### src/rtl/pair_pat_pkg.sv
`default_nettype none
// ============================================================================
// Module      : pair_pat_pkg
// Description : Shared types and defaults for the pair pattern generator.
// Revision    : 1.0 - initial release
// ============================================================================
package pair_pat_pkg;

    localparam int DEPTH_DEF  = 8;
    localparam int HOLD_W_DEF = 4;

    // One pattern entry: the two stimulus bits and how many extra cycles to hold them
    typedef struct packed {
        logic                  a;
        logic                  b;
        logic [HOLD_W_DEF-1:0] hold;
    } pair_entry_t;

    typedef enum logic [1:0] {
        IDLE = 2'd0,
        RUN  = 2'd1,
        FIN  = 2'd2
    } pair_state_t;

    // Builds an entry in the {a, b, hold} packing used by wr_data
    function automatic pair_entry_t mk_entry(input logic a, input logic b,
                                             input logic [HOLD_W_DEF-1:0] hold);
        pair_entry_t e;
        e.a    = a;
        e.b    = b;
        e.hold = hold;
        return e;
    endfunction

endpackage
`default_nettype wire

### src/rtl/pair_pat_mem.sv
`default_nettype none
// ============================================================================
// Module      : pair_pat_mem
// Description : Pattern entry storage, one synchronous write port and one
//               asynchronous read port. Contents are not touched by reset.
// Revision    : 1.0 - initial release
// ============================================================================
module pair_pat_mem
    import pair_pat_pkg::*;
#(
    parameter int DEPTH  = DEPTH_DEF,
    parameter int HOLD_W = HOLD_W_DEF
) (
    input  logic                       clk,
    input  logic                       we,
    input  logic [$clog2(DEPTH)-1:0]   waddr,
    input  logic [HOLD_W+1:0]          wdata,
    input  logic [$clog2(DEPTH)-1:0]   raddr,
    output logic [HOLD_W+1:0]          rdata
);

    logic [HOLD_W+1:0] mem_q [DEPTH];

    // Write port: one entry per enabled clock
    always_ff @(posedge clk) begin
        if (we) begin
            mem_q[waddr] <= wdata;
        end
    end

    // Read port is combinational so a same-cycle write is not yet visible
    assign rdata = mem_q[raddr];

endmodule
`default_nettype wire

### src/rtl/pair_pattern_gen.sv
`default_nettype none
// ============================================================================
// Module      : pair_pattern_gen
// Description : Plays a programmed list of (a, b, hold) entries onto two
//               stimulus bits, with the expected a&b alongside. Supports
//               one-shot and looping playback, abort and a done pulse.
// Revision    : 1.0 - initial release
// ============================================================================
module pair_pattern_gen
    import pair_pat_pkg::*;
#(
    parameter int DEPTH  = DEPTH_DEF,
    parameter int HOLD_W = HOLD_W_DEF
) (
    input  logic                       clk,
    input  logic                       rst,
    input  logic                       wr_en,
    input  logic [$clog2(DEPTH)-1:0]   wr_addr,
    input  logic [HOLD_W+1:0]          wr_data,
    input  logic [$clog2(DEPTH):0]     len,
    input  logic                       loop,
    input  logic                       start,
    input  logic                       abort,
    output logic                       a,
    output logic                       b,
    output logic                       exp_and,
    output logic                       busy,
    output logic                       done,
    output logic [$clog2(DEPTH)-1:0]   step_idx
);

    localparam int AW = $clog2(DEPTH);
    localparam int LW = AW + 1;

    pair_state_t        state_q, state_d;
    logic               a_q, a_d;
    logic               b_q, b_d;
    logic               exp_and_q, exp_and_d;
    logic               busy_q, busy_d;
    logic               done_q, done_d;
    logic [AW-1:0]      step_idx_q, step_idx_d;
    logic [HOLD_W-1:0]  hold_q, hold_d;
    logic [LW-1:0]      len_q, len_d;
    logic               loop_q, loop_d;

    logic [AW-1:0]      w_rd_addr;
    logic [HOLD_W+1:0]  w_rd_data;
    logic               w_rd_a;
    logic               w_rd_b;
    logic [HOLD_W-1:0]  w_rd_hold;
    logic [LW-1:0]      w_start_len;
    logic [AW-1:0]      w_last_idx;
    logic               w_last;

    // Writes are only accepted while no playback is in progress
    pair_pat_mem #(
        .DEPTH  (DEPTH),
        .HOLD_W (HOLD_W)
    ) u_mem (
        .clk    (clk),
        .we     (wr_en && !busy_q),
        .waddr  (wr_addr),
        .wdata  (wr_data),
        .raddr  (w_rd_addr),
        .rdata  (w_rd_data)
    );

    assign w_rd_a    = w_rd_data[HOLD_W+1];
    assign w_rd_b    = w_rd_data[HOLD_W];
    assign w_rd_hold = w_rd_data[HOLD_W-1:0];

    // Requested lengths beyond the table size play the whole table
    assign w_start_len = (len > LW'(DEPTH)) ? LW'(DEPTH) : len;
    assign w_last_idx  = AW'(len_q - LW'(1));
    assign w_last      = (step_idx_q == w_last_idx);

    // Read address points at the entry the next advance will present
    always_comb begin
        w_rd_addr = '0;
        if (state_q == RUN && !w_last) begin
            w_rd_addr = step_idx_q + AW'(1);
        end
    end

    // Next-state and output computation; abort outranks advance and wrap
    always_comb begin
        state_d    = state_q;
        a_d        = a_q;
        b_d        = b_q;
        busy_d     = busy_q;
        done_d     = 1'b0;
        step_idx_d = step_idx_q;
        hold_d     = hold_q;
        len_d      = len_q;
        loop_d     = loop_q;
        case (state_q)
            IDLE: begin
                a_d    = 1'b0;
                b_d    = 1'b0;
                busy_d = 1'b0;
                if (start && (len != '0)) begin
                    state_d    = RUN;
                    step_idx_d = '0;
                    a_d        = w_rd_a;
                    b_d        = w_rd_b;
                    hold_d     = w_rd_hold;
                    busy_d     = 1'b1;
                    len_d      = w_start_len;
                    loop_d     = loop;
                end
            end
            RUN: begin
                if (abort) begin
                    state_d    = IDLE;
                    a_d        = 1'b0;
                    b_d        = 1'b0;
                    busy_d     = 1'b0;
                    step_idx_d = '0;
                    hold_d     = '0;
                end else if (hold_q != '0) begin
                    hold_d = hold_q - HOLD_W'(1);
                end else if (!w_last || loop_q) begin
                    step_idx_d = w_last ? '0 : step_idx_q + AW'(1);
                    a_d        = w_rd_a;
                    b_d        = w_rd_b;
                    hold_d     = w_rd_hold;
                end else begin
                    state_d    = FIN;
                    a_d        = 1'b0;
                    b_d        = 1'b0;
                    busy_d     = 1'b0;
                    done_d     = 1'b1;
                    step_idx_d = '0;
                end
            end
            FIN: begin
                state_d = IDLE;
                a_d     = 1'b0;
                b_d     = 1'b0;
                busy_d  = 1'b0;
            end
            default: begin
                state_d    = IDLE;
                a_d        = 1'b0;
                b_d        = 1'b0;
                busy_d     = 1'b0;
                step_idx_d = '0;
                hold_d     = '0;
            end
        endcase
        exp_and_d = a_d & b_d;
    end

    // State and output registers
    always_ff @(posedge clk) begin
        if (rst) begin
            state_q    <= IDLE;
            a_q        <= 1'b0;
            b_q        <= 1'b0;
            exp_and_q  <= 1'b0;
            busy_q     <= 1'b0;
            done_q     <= 1'b0;
            step_idx_q <= '0;
            hold_q     <= '0;
            len_q      <= '0;
            loop_q     <= 1'b0;
        end else begin
            state_q    <= state_d;
            a_q        <= a_d;
            b_q        <= b_d;
            exp_and_q  <= exp_and_d;
            busy_q     <= busy_d;
            done_q     <= done_d;
            step_idx_q <= step_idx_d;
            hold_q     <= hold_d;
            len_q      <= len_d;
            loop_q     <= loop_d;
        end
    end

    assign a        = a_q;
    assign b        = b_q;
    assign exp_and  = exp_and_q;
    assign busy     = busy_q;
    assign done     = done_q;
    assign step_idx = step_idx_q;

endmodule
`default_nettype wire

### config.mk
export PLATFORM = ihp-sg13g2
export DESIGN_NAME = pair_pattern_gen
export DESIGN_NICKNAME = d
export VERILOG_FILES = /design/src/rtl/pair_pat_pkg.sv /design/src/rtl/pair_pat_mem.sv /design/src/rtl/pair_pattern_gen.sv
export SDC_FILE = /design/constraint.sdc
export NUM_CORES = 1
export LEC_CHECK = 0
export BUFFER_PORTS_ARGS = -buffer_cell sg13g2_buf_2
export CELL_PAD_IN_SITES_DETAIL_PLACEMENT = 2
export CELL_PAD_IN_SITES_GLOBAL_PLACEMENT = 2
export CORE_ASPECT_RATIO = 0.6
export CORE_MARGIN = 18
export CORE_UTILIZATION = 35
export CTS_BUF_LIST = sg13g2_buf_2 sg13g2_buf_4 sg13g2_buf_8
export DETAILED_ROUTE_END_ITERATION = 6
export PLACE_DENSITY = 0.74
export REMOVE_ABC_BUFFERS = 1
export SYNTH_ARGS = -nofsm -noshare
export SYNTH_HDL_FRONTEND = slang
export SYNTH_SLANG_ARGS = --single-unit
### constraint.sdc
create_clock -name clk -period 1.5 [get_ports clk]
set_input_delay 0.3 -clock clk [delete_from_list [all_inputs] [get_ports clk]]
set_output_delay 0.3 -clock clk [all_outputs]
set_load 0.1 [all_outputs]
==> results of run 1 <==
kinds of logic (layout without fill, tap and decap cells):
family / Yosys count / count (layout) / synth area share [%]
other: 1 / 66 / 0.1157
AOI/OAI and AO/OA: 63 / 63 / 10.76
buffers and inverters: 28 / 159 / 3.616
muxes: 46 / 46 / 13.97
xor gates and xnor gates: 6 / 6 / 1.388
DFF: 66 / 66 / 51.55
and+or+nand+nor: 128 / 128 / 18.60
worst max-delay path, stage by stage, from the launching register on:
cell and delay, ps:
dfrbpq_2 200, xnor2_1 130, and3_2 130, a221oi_1 190, buf_8 140, buf_8 70, nand3_1 70, a21o_1 150
a221oi_1 170, buf_2 130, nor2b_2 100
routing by layer:
metal   share of wire [%]  GRT usage, %  vias to the layer above
Metal5                  0             0                        -
Metal4                1.4             0                        0
Metal3                 48         13.73                       36
Metal2                 50         18.10                     1467
Metal1                  -             -                     1605
power by group:
part / switching (mW) / internal [mW] / total [mW]
clock network: 0.551 / 0.851 / 1.40
registers: 0.146 / 2.81 / 2.96
logic: 0.322 / 0.308 / 0.629
total: 1.02 / 3.97 / 4.99
placed cells by master, fill, tap and decap left out, types with 4 or more instances in the layout:
| master | n |
|---|---|
| and2_1 | 5 |
| nor2_1 | 14 |
| buf_2 | 38 |
| buf_1 | 65 |
| nand2_1 | 25 |
| nor2_2 | 5 |
| and3_1 | 4 |
| dfrbpq_1 | 61 |
| nor4_2 | 4 |
| nand2_2 | 4 |
| mux2_1 | 43 |
| dfrbpq_2 | 5 |
| tiehi | 66 |
| o21ai_1 | 23 |
| a21oi_1 | 17 |
| nand3_1 | 14 |
| a221oi_1 | 16 |
| nand2b_1 | 9 |
| inv_1 | 29 |
| nand3b_1 | 4 |
| nor2b_1 | 5 |
| nor4_1 | 7 |
| buf_8 | 25 |
| nor3_1 | 9 |
through the flow:
step | utilization [%] | std cells
floorplan | - | 390
global placement | 41.81 | 479
detailed placement | 41.81 | 479
CTS | 45.35 | 521
global route | 46.94 | 534
finish | 46.94 | 534
synthesized netlist by cell type:
cell type  instances  area, um^2
nand2_2            1       10.89
nor3_1            10       90.72
nand2_1           28       203.2
buf_1              7       50.80
buf_8              2       47.17
and3_2             1       12.70
mux2_1            43       780.2
mux4_1             2       76.20
a221oi_1          16       232.2
and3_1             4       50.80
or2_1              4       36.29
and4_1             2       29.03
a21o_1             4       50.80
nand3b_1           4       50.80
xnor2_1            3       43.55
o21ai_1           23       208.7
nor2b_1            8       72.58
inv_1             15       81.65
xor2_1             3       43.55
a22oi_1            1       10.85
nand3_1           14       127.0
a21oi_1           19       172.4
tiehi              1       7.258
nor2_1            17       123.4
nor4_1            11       119.8
buf_2              2       18.14
or4_1              1       14.52
buf_4              2       29.03
dfrbpq_1          66        3233
nand2b_1          10       90.72
nand4_1            3       32.66
and2_1             6       54.43
mux2_2             1       19.96
nor2_2             2       21.77
or3_1              2       25.40
path summary, 6_finish.rpt:
check / slack (ps) / start / to / depth (start not counted)
min reg2reg: 320 / u_mem.mem_q[1][4] / u_mem.mem_q[1][4] / 1
max: -110 / step_idx[1] / exp_and / 10
max reg2reg: -110 / step_idx[1] / exp_and / 10
min: 240 / rst / step_idx[0] / 2
area by class of cell:
class / instances / share of cell area [%]
sequential: 66 / 39.27
tie: 66 / 5.802
clock inverter: 14 / 0.9231
timing repair buffer: 113 / 12.90
inverter: 15 / 0.9890
clock buffer: 17 / 4.857
multi-input combinational: 243 / 35.25
sequential cells by signal, indices dropped and copies added, names as in the netlist:
| name | cells |
|---|---|
| a | 1 |
| b | 1 |
| busy | 1 |
| done | 1 |
| exp_and | 1 |
| hold_q | 4 |
| len_q | 3 |
| loop_q | 1 |
| state_q | 2 |
| step_idx | 3 |
| u_mem.mem_q | 48 |
repair_timing:
action	4_1_cts	5_1_grt
endpoints found under the setup margin	9	12
hold endpoints to repair	0	0
pin swaps	7	22
gates cloned	0	0
resized for setup	12	28
setup buffers	11	14
==> metrics.txt, run 1 <==
DR iter-0 viols=approximately 160; WL Metal3=roughly 8000 um; power per cell area=slightly above 600 nW/um^2; initial antenna violation count=0; RSZ-0062 raised after global routing=yes; design area=approximately 8300 um^2; final setup vio count=6; Metal2 Routed Length=slightly above 8000 um; Syn. warnings=1; synthesized cell area=approximately 6300 um^2; full die area=between 20000 and 30000 um^2; Site Rows=27; Die W=roughly 210 um; final hold slack=238.8 ps; CTS H-Tree Depth=4; Final ANT Viol Nets=0; Final Skew=between 7 and 8 ps; Congestion Overflow GR=0; multi-input logic area=2910 um^2; CP startpoint kind=flop; vias in the first global route=3500; routed vias/inst=roughly 5.8; drt total wl=roughly 16000 um; Yosys cell types=35; Cell Area, Placed=between 7000 and 8000 um^2; largest net degree at the start of global routing=17; core area=around 18000 um^2; hpwl dp=approximately 13000 um; clock root buffer=buf_8; failing checks=fanout limit, setup timing; # fillers=roughly 1100; I/O pin count=27; GRT Total Usage=roughly 8%; Post-Synthesis Cells=roughly 340; Inserted Clock Buffers=17; Relative slew margins=87.82%; initial core utilization=a little over a third; Ant. Diodes=0; Crit path arrival time=1720 ps; Place WS=-139.2 ps; slew at the pin closest to its max-slew limit=around 310 ps; area delta synth->final=31.62%; Tap Count=0; drt drc=0; Via Count=a little over 3000; Yosys reg bits=66; CTS Hold Bufs=0; P_leak=613.3 nW; Critical Path RT=1610 ps; max-fanout violation count=1; Tcrit/Tclk final=107.5%; drt wl/cell=a little over 30 um; Final Power=around 5 mW; setup ws final=-112.9 ps; CP Class=reg -> reg; first-pass GRT wire length=roughly 25000 um; worst vdd ir=between 0.006 and 0.007 V; Avg Synthesized Cell Area=18.56 um^2; crit path capture type=flop; CTS Sinks=66; TNS Setup=-412.8 ps; worst skew pair latency=roughly 230 ps; register area share after synthesis=between 50% and 60%; f_max=between 0.6 and 0.7 GHz; crit path time final=roughly 1600 ps; Reg clk slew, reported paths=around 30 ps; Metal4 WL post-DR=223 um; DRT Pass-1 Iters=4; final number of hold-violating endpoints=0; CTS tree=built; status=finished with violations; Slew Viols, Final=0; share of layout cells above drive strength 1=roughly 18%; crit-path max FO=6; die height=139.7 um; clk buf depth=2; input/output buffers=26; Hold Path Class=in -> reg; maxcap violations=0; sequential cell area=about 3200 um^2; routability-driven placement congestion ratio=0.4815; Nets=541
(Power assumes the default switching activity.)
==> inputs of run 2 (changes only) <==
--- a/config.mk
+++ b/config.mk
@@ -13,6 +13,7 @@
 export CORE_UTILIZATION = 35
 export CTS_BUF_LIST = sg13g2_buf_2 sg13g2_buf_4 sg13g2_buf_8
 export DETAILED_ROUTE_END_ITERATION = 6
+export MAX_ROUTING_LAYER = Metal4
 export PLACE_DENSITY = 0.74
 export REMOVE_ABC_BUFFERS = 1
 export SYNTH_ARGS = -nofsm -noshare
==> run 2 against run 1 <==
Against the previous run: the run still ends with fanout limit, setup timing unresolved; clock power barely moved; clock skew rose by 0.92 ps; sequential share of layout area barely moved; global-route usage rose by 3.1 points; core utilization barely moved; die area did not move; wire length fell by 0.53%; via count barely moved; critical endpoint unchanged.
==> metrics.txt, run 2 (synthesized netlist as in run 1, its figures left out) <==
Die W=about 210 um; initial antenna violation count=0; Cell Area, Placed=approximately 7400 um^2; fin cells=about 530; Ant. Diodes=0; worst vdd ir=just over 0.006 V; full die area=about 30000 um^2; initial core utilization=between 30% and 40%; final number of hold-violating endpoints=0; power per cell area=roughly 600 nW/um^2; crit path capture type=flop; Relative slew margins=between 80 and 90%; worst hold start=rst; Final ANT Viol Nets=0; CTS Hold Bufs=0; Largest Register=u_mem.mem_q; CP startpoint kind=flop; failing checks=fanout limit, setup timing; Tcrit/Tclk final=106.8%; core area=around 18000 um^2; # fillers=between 1000 and 1500; vias in the first global route=around 3600; final setup vio count=6; Final Power=4.993 mW; clk buf depth=2; DRT Pass-1 Iters=5; CTS tree=built; setup ws final=-101.8 ps; max reg flops=48; Crit path arrival time=approximately 1700 ps; final hold slack=between 200 and 250 ps; DR iter-0 viols=roughly 190; Slew Viols, Final=0; CTS H-Tree Depth=4; die height=139.7 um; Final Skew=a little over 8 ps; sequential cell area=approximately 3200 um^2; Tap Count=0; drt wl/cell=around 30 um; f_max=roughly 0.62 GHz; multi-input logic area=a little under 3000 um^2; Hold Path Class=in -> reg; CP Class=reg -> reg; clock root buffer=buf_8; Site Rows=27; Via Count=3111; Critical Path RT=around 1600 ps; first-pass GRT wire length=between 20000 and 30000 um; Largest regs=u_mem.mem_q: 48 flops, hold_q: 4 flops; crit path time final=roughly 1600 ps; routed vias/inst=~5.8; area delta synth->final=31.67%; I/O pin count=27; max-fanout violation count=1; drt total wl=16400 um; P_leak=approximately 610 nW; largest net degree at the start of global routing=17; R2R Path Start=len_q[2]; GRT Total Usage=a little over a tenth; slew at the pin closest to its max-slew limit=about 310 ps; hpwl dp=around 13000 um; Reg clk slew, reported paths=roughly 30 ps; TNS Setup=-341.5 ps; most common cell after layout, fill and taps aside=tiehi; design area=about 8300 um^2; Post-Place Cells=around 480; worst skew pair latency=about 230 ps; Nets=~540; CTS Sinks=66; input/output buffers=26; maxcap violations=0; drt drc=0; status=finished with violations; crit-path max FO=4; share of layout cells above drive strength 1=between 15 and 20%; RSZ-0062 raised after global routing=yes; routability-driven placement congestion ratio=0.5931; Inserted Clock Buffers=17; most frequent cells in the layout=66 x tiehi, 65 x buf_1, 61 x dfrbpq_1; Congestion Overflow GR=0; Critical Path Source=len_q[2]
==> run 2: cell types whose count changed in the layout (fill, tap and decap cells not counted) <==
cell    previous run  this run
nor2_2             5         6
nor2_1            14        13
==> run 2: power breakdown <==
part / internal [mW] / switching, mW
sequential: 2.81 / 0.146
clock: 0.852 / 0.552
combinational: 0.308 / 0.322
total: 3.97 / 1.02
==> run 2: worst max-delay path, stage by stage (launching register included) <==
cell      delay [ps]
dfrbpq_2         190
xnor2_1          140
buf_2            140
buf_1             80
nand4_1          110
o21ai_1           60
buf_2            140
o21ai_1          100
a21o_1           140
a221oi_1         170
buf_2            130
nor2b_2          100
==> run 2: layer usage <==
metal / routed length [um] / global-route usage (%) / vias up
Metal1: - / - / 1609
Metal5: 0 / - / -
Metal2: 8095 / 18.15 / 1462
Metal4: 338 / 0 / 0
Metal3: 7966 / 13.69 / 40
==> run 2: path summary, 6_finish.rpt <==
kind	endpoint	slack [ps]	cells after the start
min	step_idx[0]	240	2
max reg2reg	exp_and	-100	11
max	exp_and	-100	11
min reg2reg	u_mem.mem_q[1][4]	320	1
==> run 2: per-stage QoR <==
stage | setup slack [ps] | utilization (%)
2_1_floorplan | -779.6 | -
3_3_place_gp | -102.7 | 41.81
3_5_place_dp | -139.2 | 41.81
4_1_cts | -50.29 | 45.35
5_1_grt | -210.6 | 46.96
6_report | -101.8 | 46.96
==> run 2: what timing repair did <==
action                                  in CTS  in global routing
endpoints found under the setup margin       9                 12
pin swaps                                    7                 22
endpoints found under the hold margin        0                  0
gates resized for setup                     12                 29
setup buffers                               11                 14
==> run 2: final cells by class <==
type	count	share of cell area, %
repair buffers	113	12.90
clock buffers	17	4.855
clock inverters	14	0.9227
inverters	15	0.9886
tie cells	66	5.800
flip-flops and latches	66	39.26
multi-input cells	243	35.28
==> inputs of run 3 (changes only) <==
--- a/config.mk
+++ b/config.mk
@@ -5,6 +5,7 @@
 export SDC_FILE = /design/constraint.sdc
 export NUM_CORES = 1
 export LEC_CHECK = 0
+export ABC_AREA = 1
 export BUFFER_PORTS_ARGS = -buffer_cell sg13g2_buf_2
 export CELL_PAD_IN_SITES_DETAIL_PLACEMENT = 2
 export CELL_PAD_IN_SITES_GLOBAL_PLACEMENT = 2
@@ -14,7 +15,7 @@
 export CTS_BUF_LIST = sg13g2_buf_2 sg13g2_buf_4 sg13g2_buf_8
 export DETAILED_ROUTE_END_ITERATION = 6
 export MAX_ROUTING_LAYER = Metal4
-export PLACE_DENSITY = 0.74
+export PLACE_DENSITY = 0.79
 export REMOVE_ABC_BUFFERS = 1
 export SYNTH_ARGS = -nofsm -noshare
 export SYNTH_HDL_FRONTEND = slang
==> run 3 against run 2 <==
Against the previous run: the run still ends with fanout limit, setup timing unresolved; hold slack better by 2.0 ps; synthesized cell count is 21% higher; setup slack better by 42 ps; register-to-register slack better by 40 ps; non-clock buffer count is 8 lower; power is 1.5% lower; cell count is 12% higher; largest cell class unchanged.
==> metrics.txt, run 3 <==
most frequent cells in the layout=66 x tiehi, 60 x dfrbpq_1, 58 x nand2_1; CP Class=reg -> reg; Crit path arrival time=~1700 ps; crit-path max FO=5; worst vdd ir=slightly above 0.01 V; Congestion Overflow GR=0; critical-path cell list=buf_1 -> a21o_1 -> nand2_2 -> inv_2 -> nand3_1 -> buf_4 -> inv_2 -> buf_1 -> nand2b_1 -> nand3_1 -> nand3_1 -> and2_2 -> a22oi_1 -> nor2_1; Final ANT Viol Nets=0; Syn. warnings=1; final setup vio count=7; DR iter-0 viols=160; routability-driven placement congestion ratio=0.5525; sequential cell area=between 3000 and 4000 um^2; Largest Register=u_mem.mem_q; Tcrit/Tclk final=104.0%; Synth top cells by count=66 x dfrbpq_1, 66 x nand2_1, 55 x o21ai_1, 44 x nor2_1, 43 x inv_1; Crit path largest cell delay=between 200 and 250 ps; worst skew pair latency=230 ps; Slew Viols, Final=0; drt wl/cell=slightly below 30 um; largest net degree at the start of global routing=17; multi-input logic area=between 2000 and 3000 um^2; RSZ-0062 raised after global routing=yes; Metal4 WL post-DR=around 360 um; maxcap violations=0; WL Metal3=between 7000 and 8000 um; crit path capture type=flop; core area=16700 um^2; clock root buffer=buf_8; R2R Path Start=step_idx[1]; Via Count=3350; Site Rows=26; hpwl dp=approximately 12000 um; Relative slew margins=84.30%; top cell type by total area after synthesis=dfrbpq_1; full die area=28510 um^2; clk buf depth=2; Largest regs=u_mem.mem_q: 48 flops, hold_q: 4 flops; P_leak=approximately 570 nW; worst hold start=loop; Nets=approximately 600; register area share after synthesis=a little over half; Area contributors post-synth=dfrbpq_1 53%, o21ai_1 8.2%, nand2_1 7.9%; Avg Synthesized Cell Area=around 15 um^2; area delta synth->final=33.78%; Final Skew=around 6.7 ps; max reg flops=48; max-fanout violation count=1; Top FF cell, synth=dfrbpq_1; Ant. Diodes=0; CTS Sinks=66; Hold Path Class=in -> reg; CP most frequent cell=nand3_1; Die W=between 200 and 250 um; initial antenna violation count=0; post-synth top area share=a little over half; DRT Pass-1 Iters=5; I/O pin count=27; f_max=0.6411 GHz; Inserted Clock Buffers=17; hold path depth=3; CTS H-Tree Depth=4; reg2reg end=exp_and; vias in the first global route=3658; failing checks=fanout limit, setup timing; path depth of the worst reg2reg path=14; slowest CP cell=dfrbpq_2; drt drc=0; Tap Count=0; first-pass GRT wire length=about 25000 um; setup ws final=-59.79 ps; status=finished with violations; die height=around 140 um; power per cell area=603.6 nW/um^2; initial core utilization=a little over a third; Reg clk slew, reported paths=around 30 ps; final hold slack=240.7 ps; synthesized cell area=slightly above 6000 um^2; share of layout cells above drive strength 1=18.96%; most common cell after layout, fill and taps aside=tiehi; CTS tree=built; Yosys cell types=28; crit path time final=1560 ps; TNS Setup=-218.2 ps; routed vias/inst=roughly 5.6; CTS Hold Bufs=0; Critical Path RT=1610 ps; input/output buffers=26; Hold Path End=loop_q; # fillers=roughly 1100; GRT Total Usage=between 10 and 15%; Reg2Reg Setup Slack=-60 ps; Post-Synthesis Cells=about 400; Yosys reg bits=66; slew at the pin closest to its max-slew limit=393.7 ps; drt total wl=about 17000 um; Metal2 Routed Length=a little over 9000 um; final number of hold-violating endpoints=0; CP startpoint kind=flop
==> run 3: cell count changes in the layout (fill, tap and decap cells not counted), moves of 9 or more <==
cell,before,now
buf_1,65,56
a21oi_1,17,32
a221oi_1,16,0
o21ai_1,23,55
mux2_1,43,0
nor2_1,13,40
inv_1,29,53
nand2_1,25,58
==> run 3: worst max path at each step <==
stage	startpoint	endpoint	slack, ps	cells past startpoint
2_1_floorplan	step_idx[1]	exp_and	-650	11
3_3_place_gp	step_idx[0]	hold_q[2]	-60	14
3_5_place_dp	step_idx[1]	hold_q[2]	-130	14
4_1_cts	step_idx[1]	hold_q[2]	-5	16
5_1_grt	step_idx[1]	exp_and	-210	14
6_report	step_idx[1]	exp_and	-60	14
==> run 3: metrics by stage <==
step	cell area, um^2	cells	utilization (%)	power [mW]	setup slack, ps
after floorplan	6405	460	-	3.207	-650.2
after global placement	7123	545	42.66	3.385	-55.96
after detailed placement	7123	545	42.66	3.420	-125.2
after CTS	7804	585	46.73	4.880	-5.348
after global routing	8148	596	48.79	5.121	-210.5
final	8148	596	48.79	4.918	-59.79
==> run 3: worst max-delay path, delay by kind of cell (launching register included) <==
kind	cells	cell delay, ps
AOI/OAI and AO/OA	2	220
buffers and inverters	5	410
DFF	1	210
and+or+nand+nor	7	590
==> run 3: metal layers <==
| metal | track usage [%] | up-vias | share of wire (%) |
|---|---|---|---|
| Metal2 | 19.33 | 1594 | 54 |
| Metal5 | - | - | 0 |
| Metal4 | 0 | 0 | 2.1 |
| Metal3 | 13.15 | 56 | 44 |
| Metal1 | - | 1700 | - |
==> run 3: cell type report <==
| type | instances | share of cell area (%) |
|---|---|---|
| multi-input combinational | 282 | 31.35 |
| tie | 66 | 5.878 |
| clock buffer | 17 | 4.921 |
| timing repair buffer | 105 | 13.69 |
| sequential | 66 | 39.81 |
| inverter | 46 | 3.407 |
| clock inverter | 14 | 0.9352 |
==> run 3: cells by family after synthesis <==
| kind of cell | Yosys count | synth area share (%) |
|---|---|---|
| and+or+nand+nor | 173 | 23.09 |
| AOI/OAI and AO/OA | 105 | 15.90 |
| DFF | 66 | 53.09 |
| buffers and inverters | 61 | 6.852 |
| xor gates and xnor gates | 4 | 0.9533 |
| other | 1 | 0.1192 |
==> run 3: repair_timing <==
action / 4_1_cts / 5_1_grt
setup endpoints to repair: 6 / 9
setup buffers: 9 / 11
pin swaps: 9 / 20
gates resized for setup: 30 / 39
==> run 3: power by group <==
part	switching [mW]	total [mW]	internal [mW]
combinational	0.381	0.612	0.231
sequential	0.110	2.88	2.77
clock	0.575	1.43	0.852
total	1.07	4.92	3.85
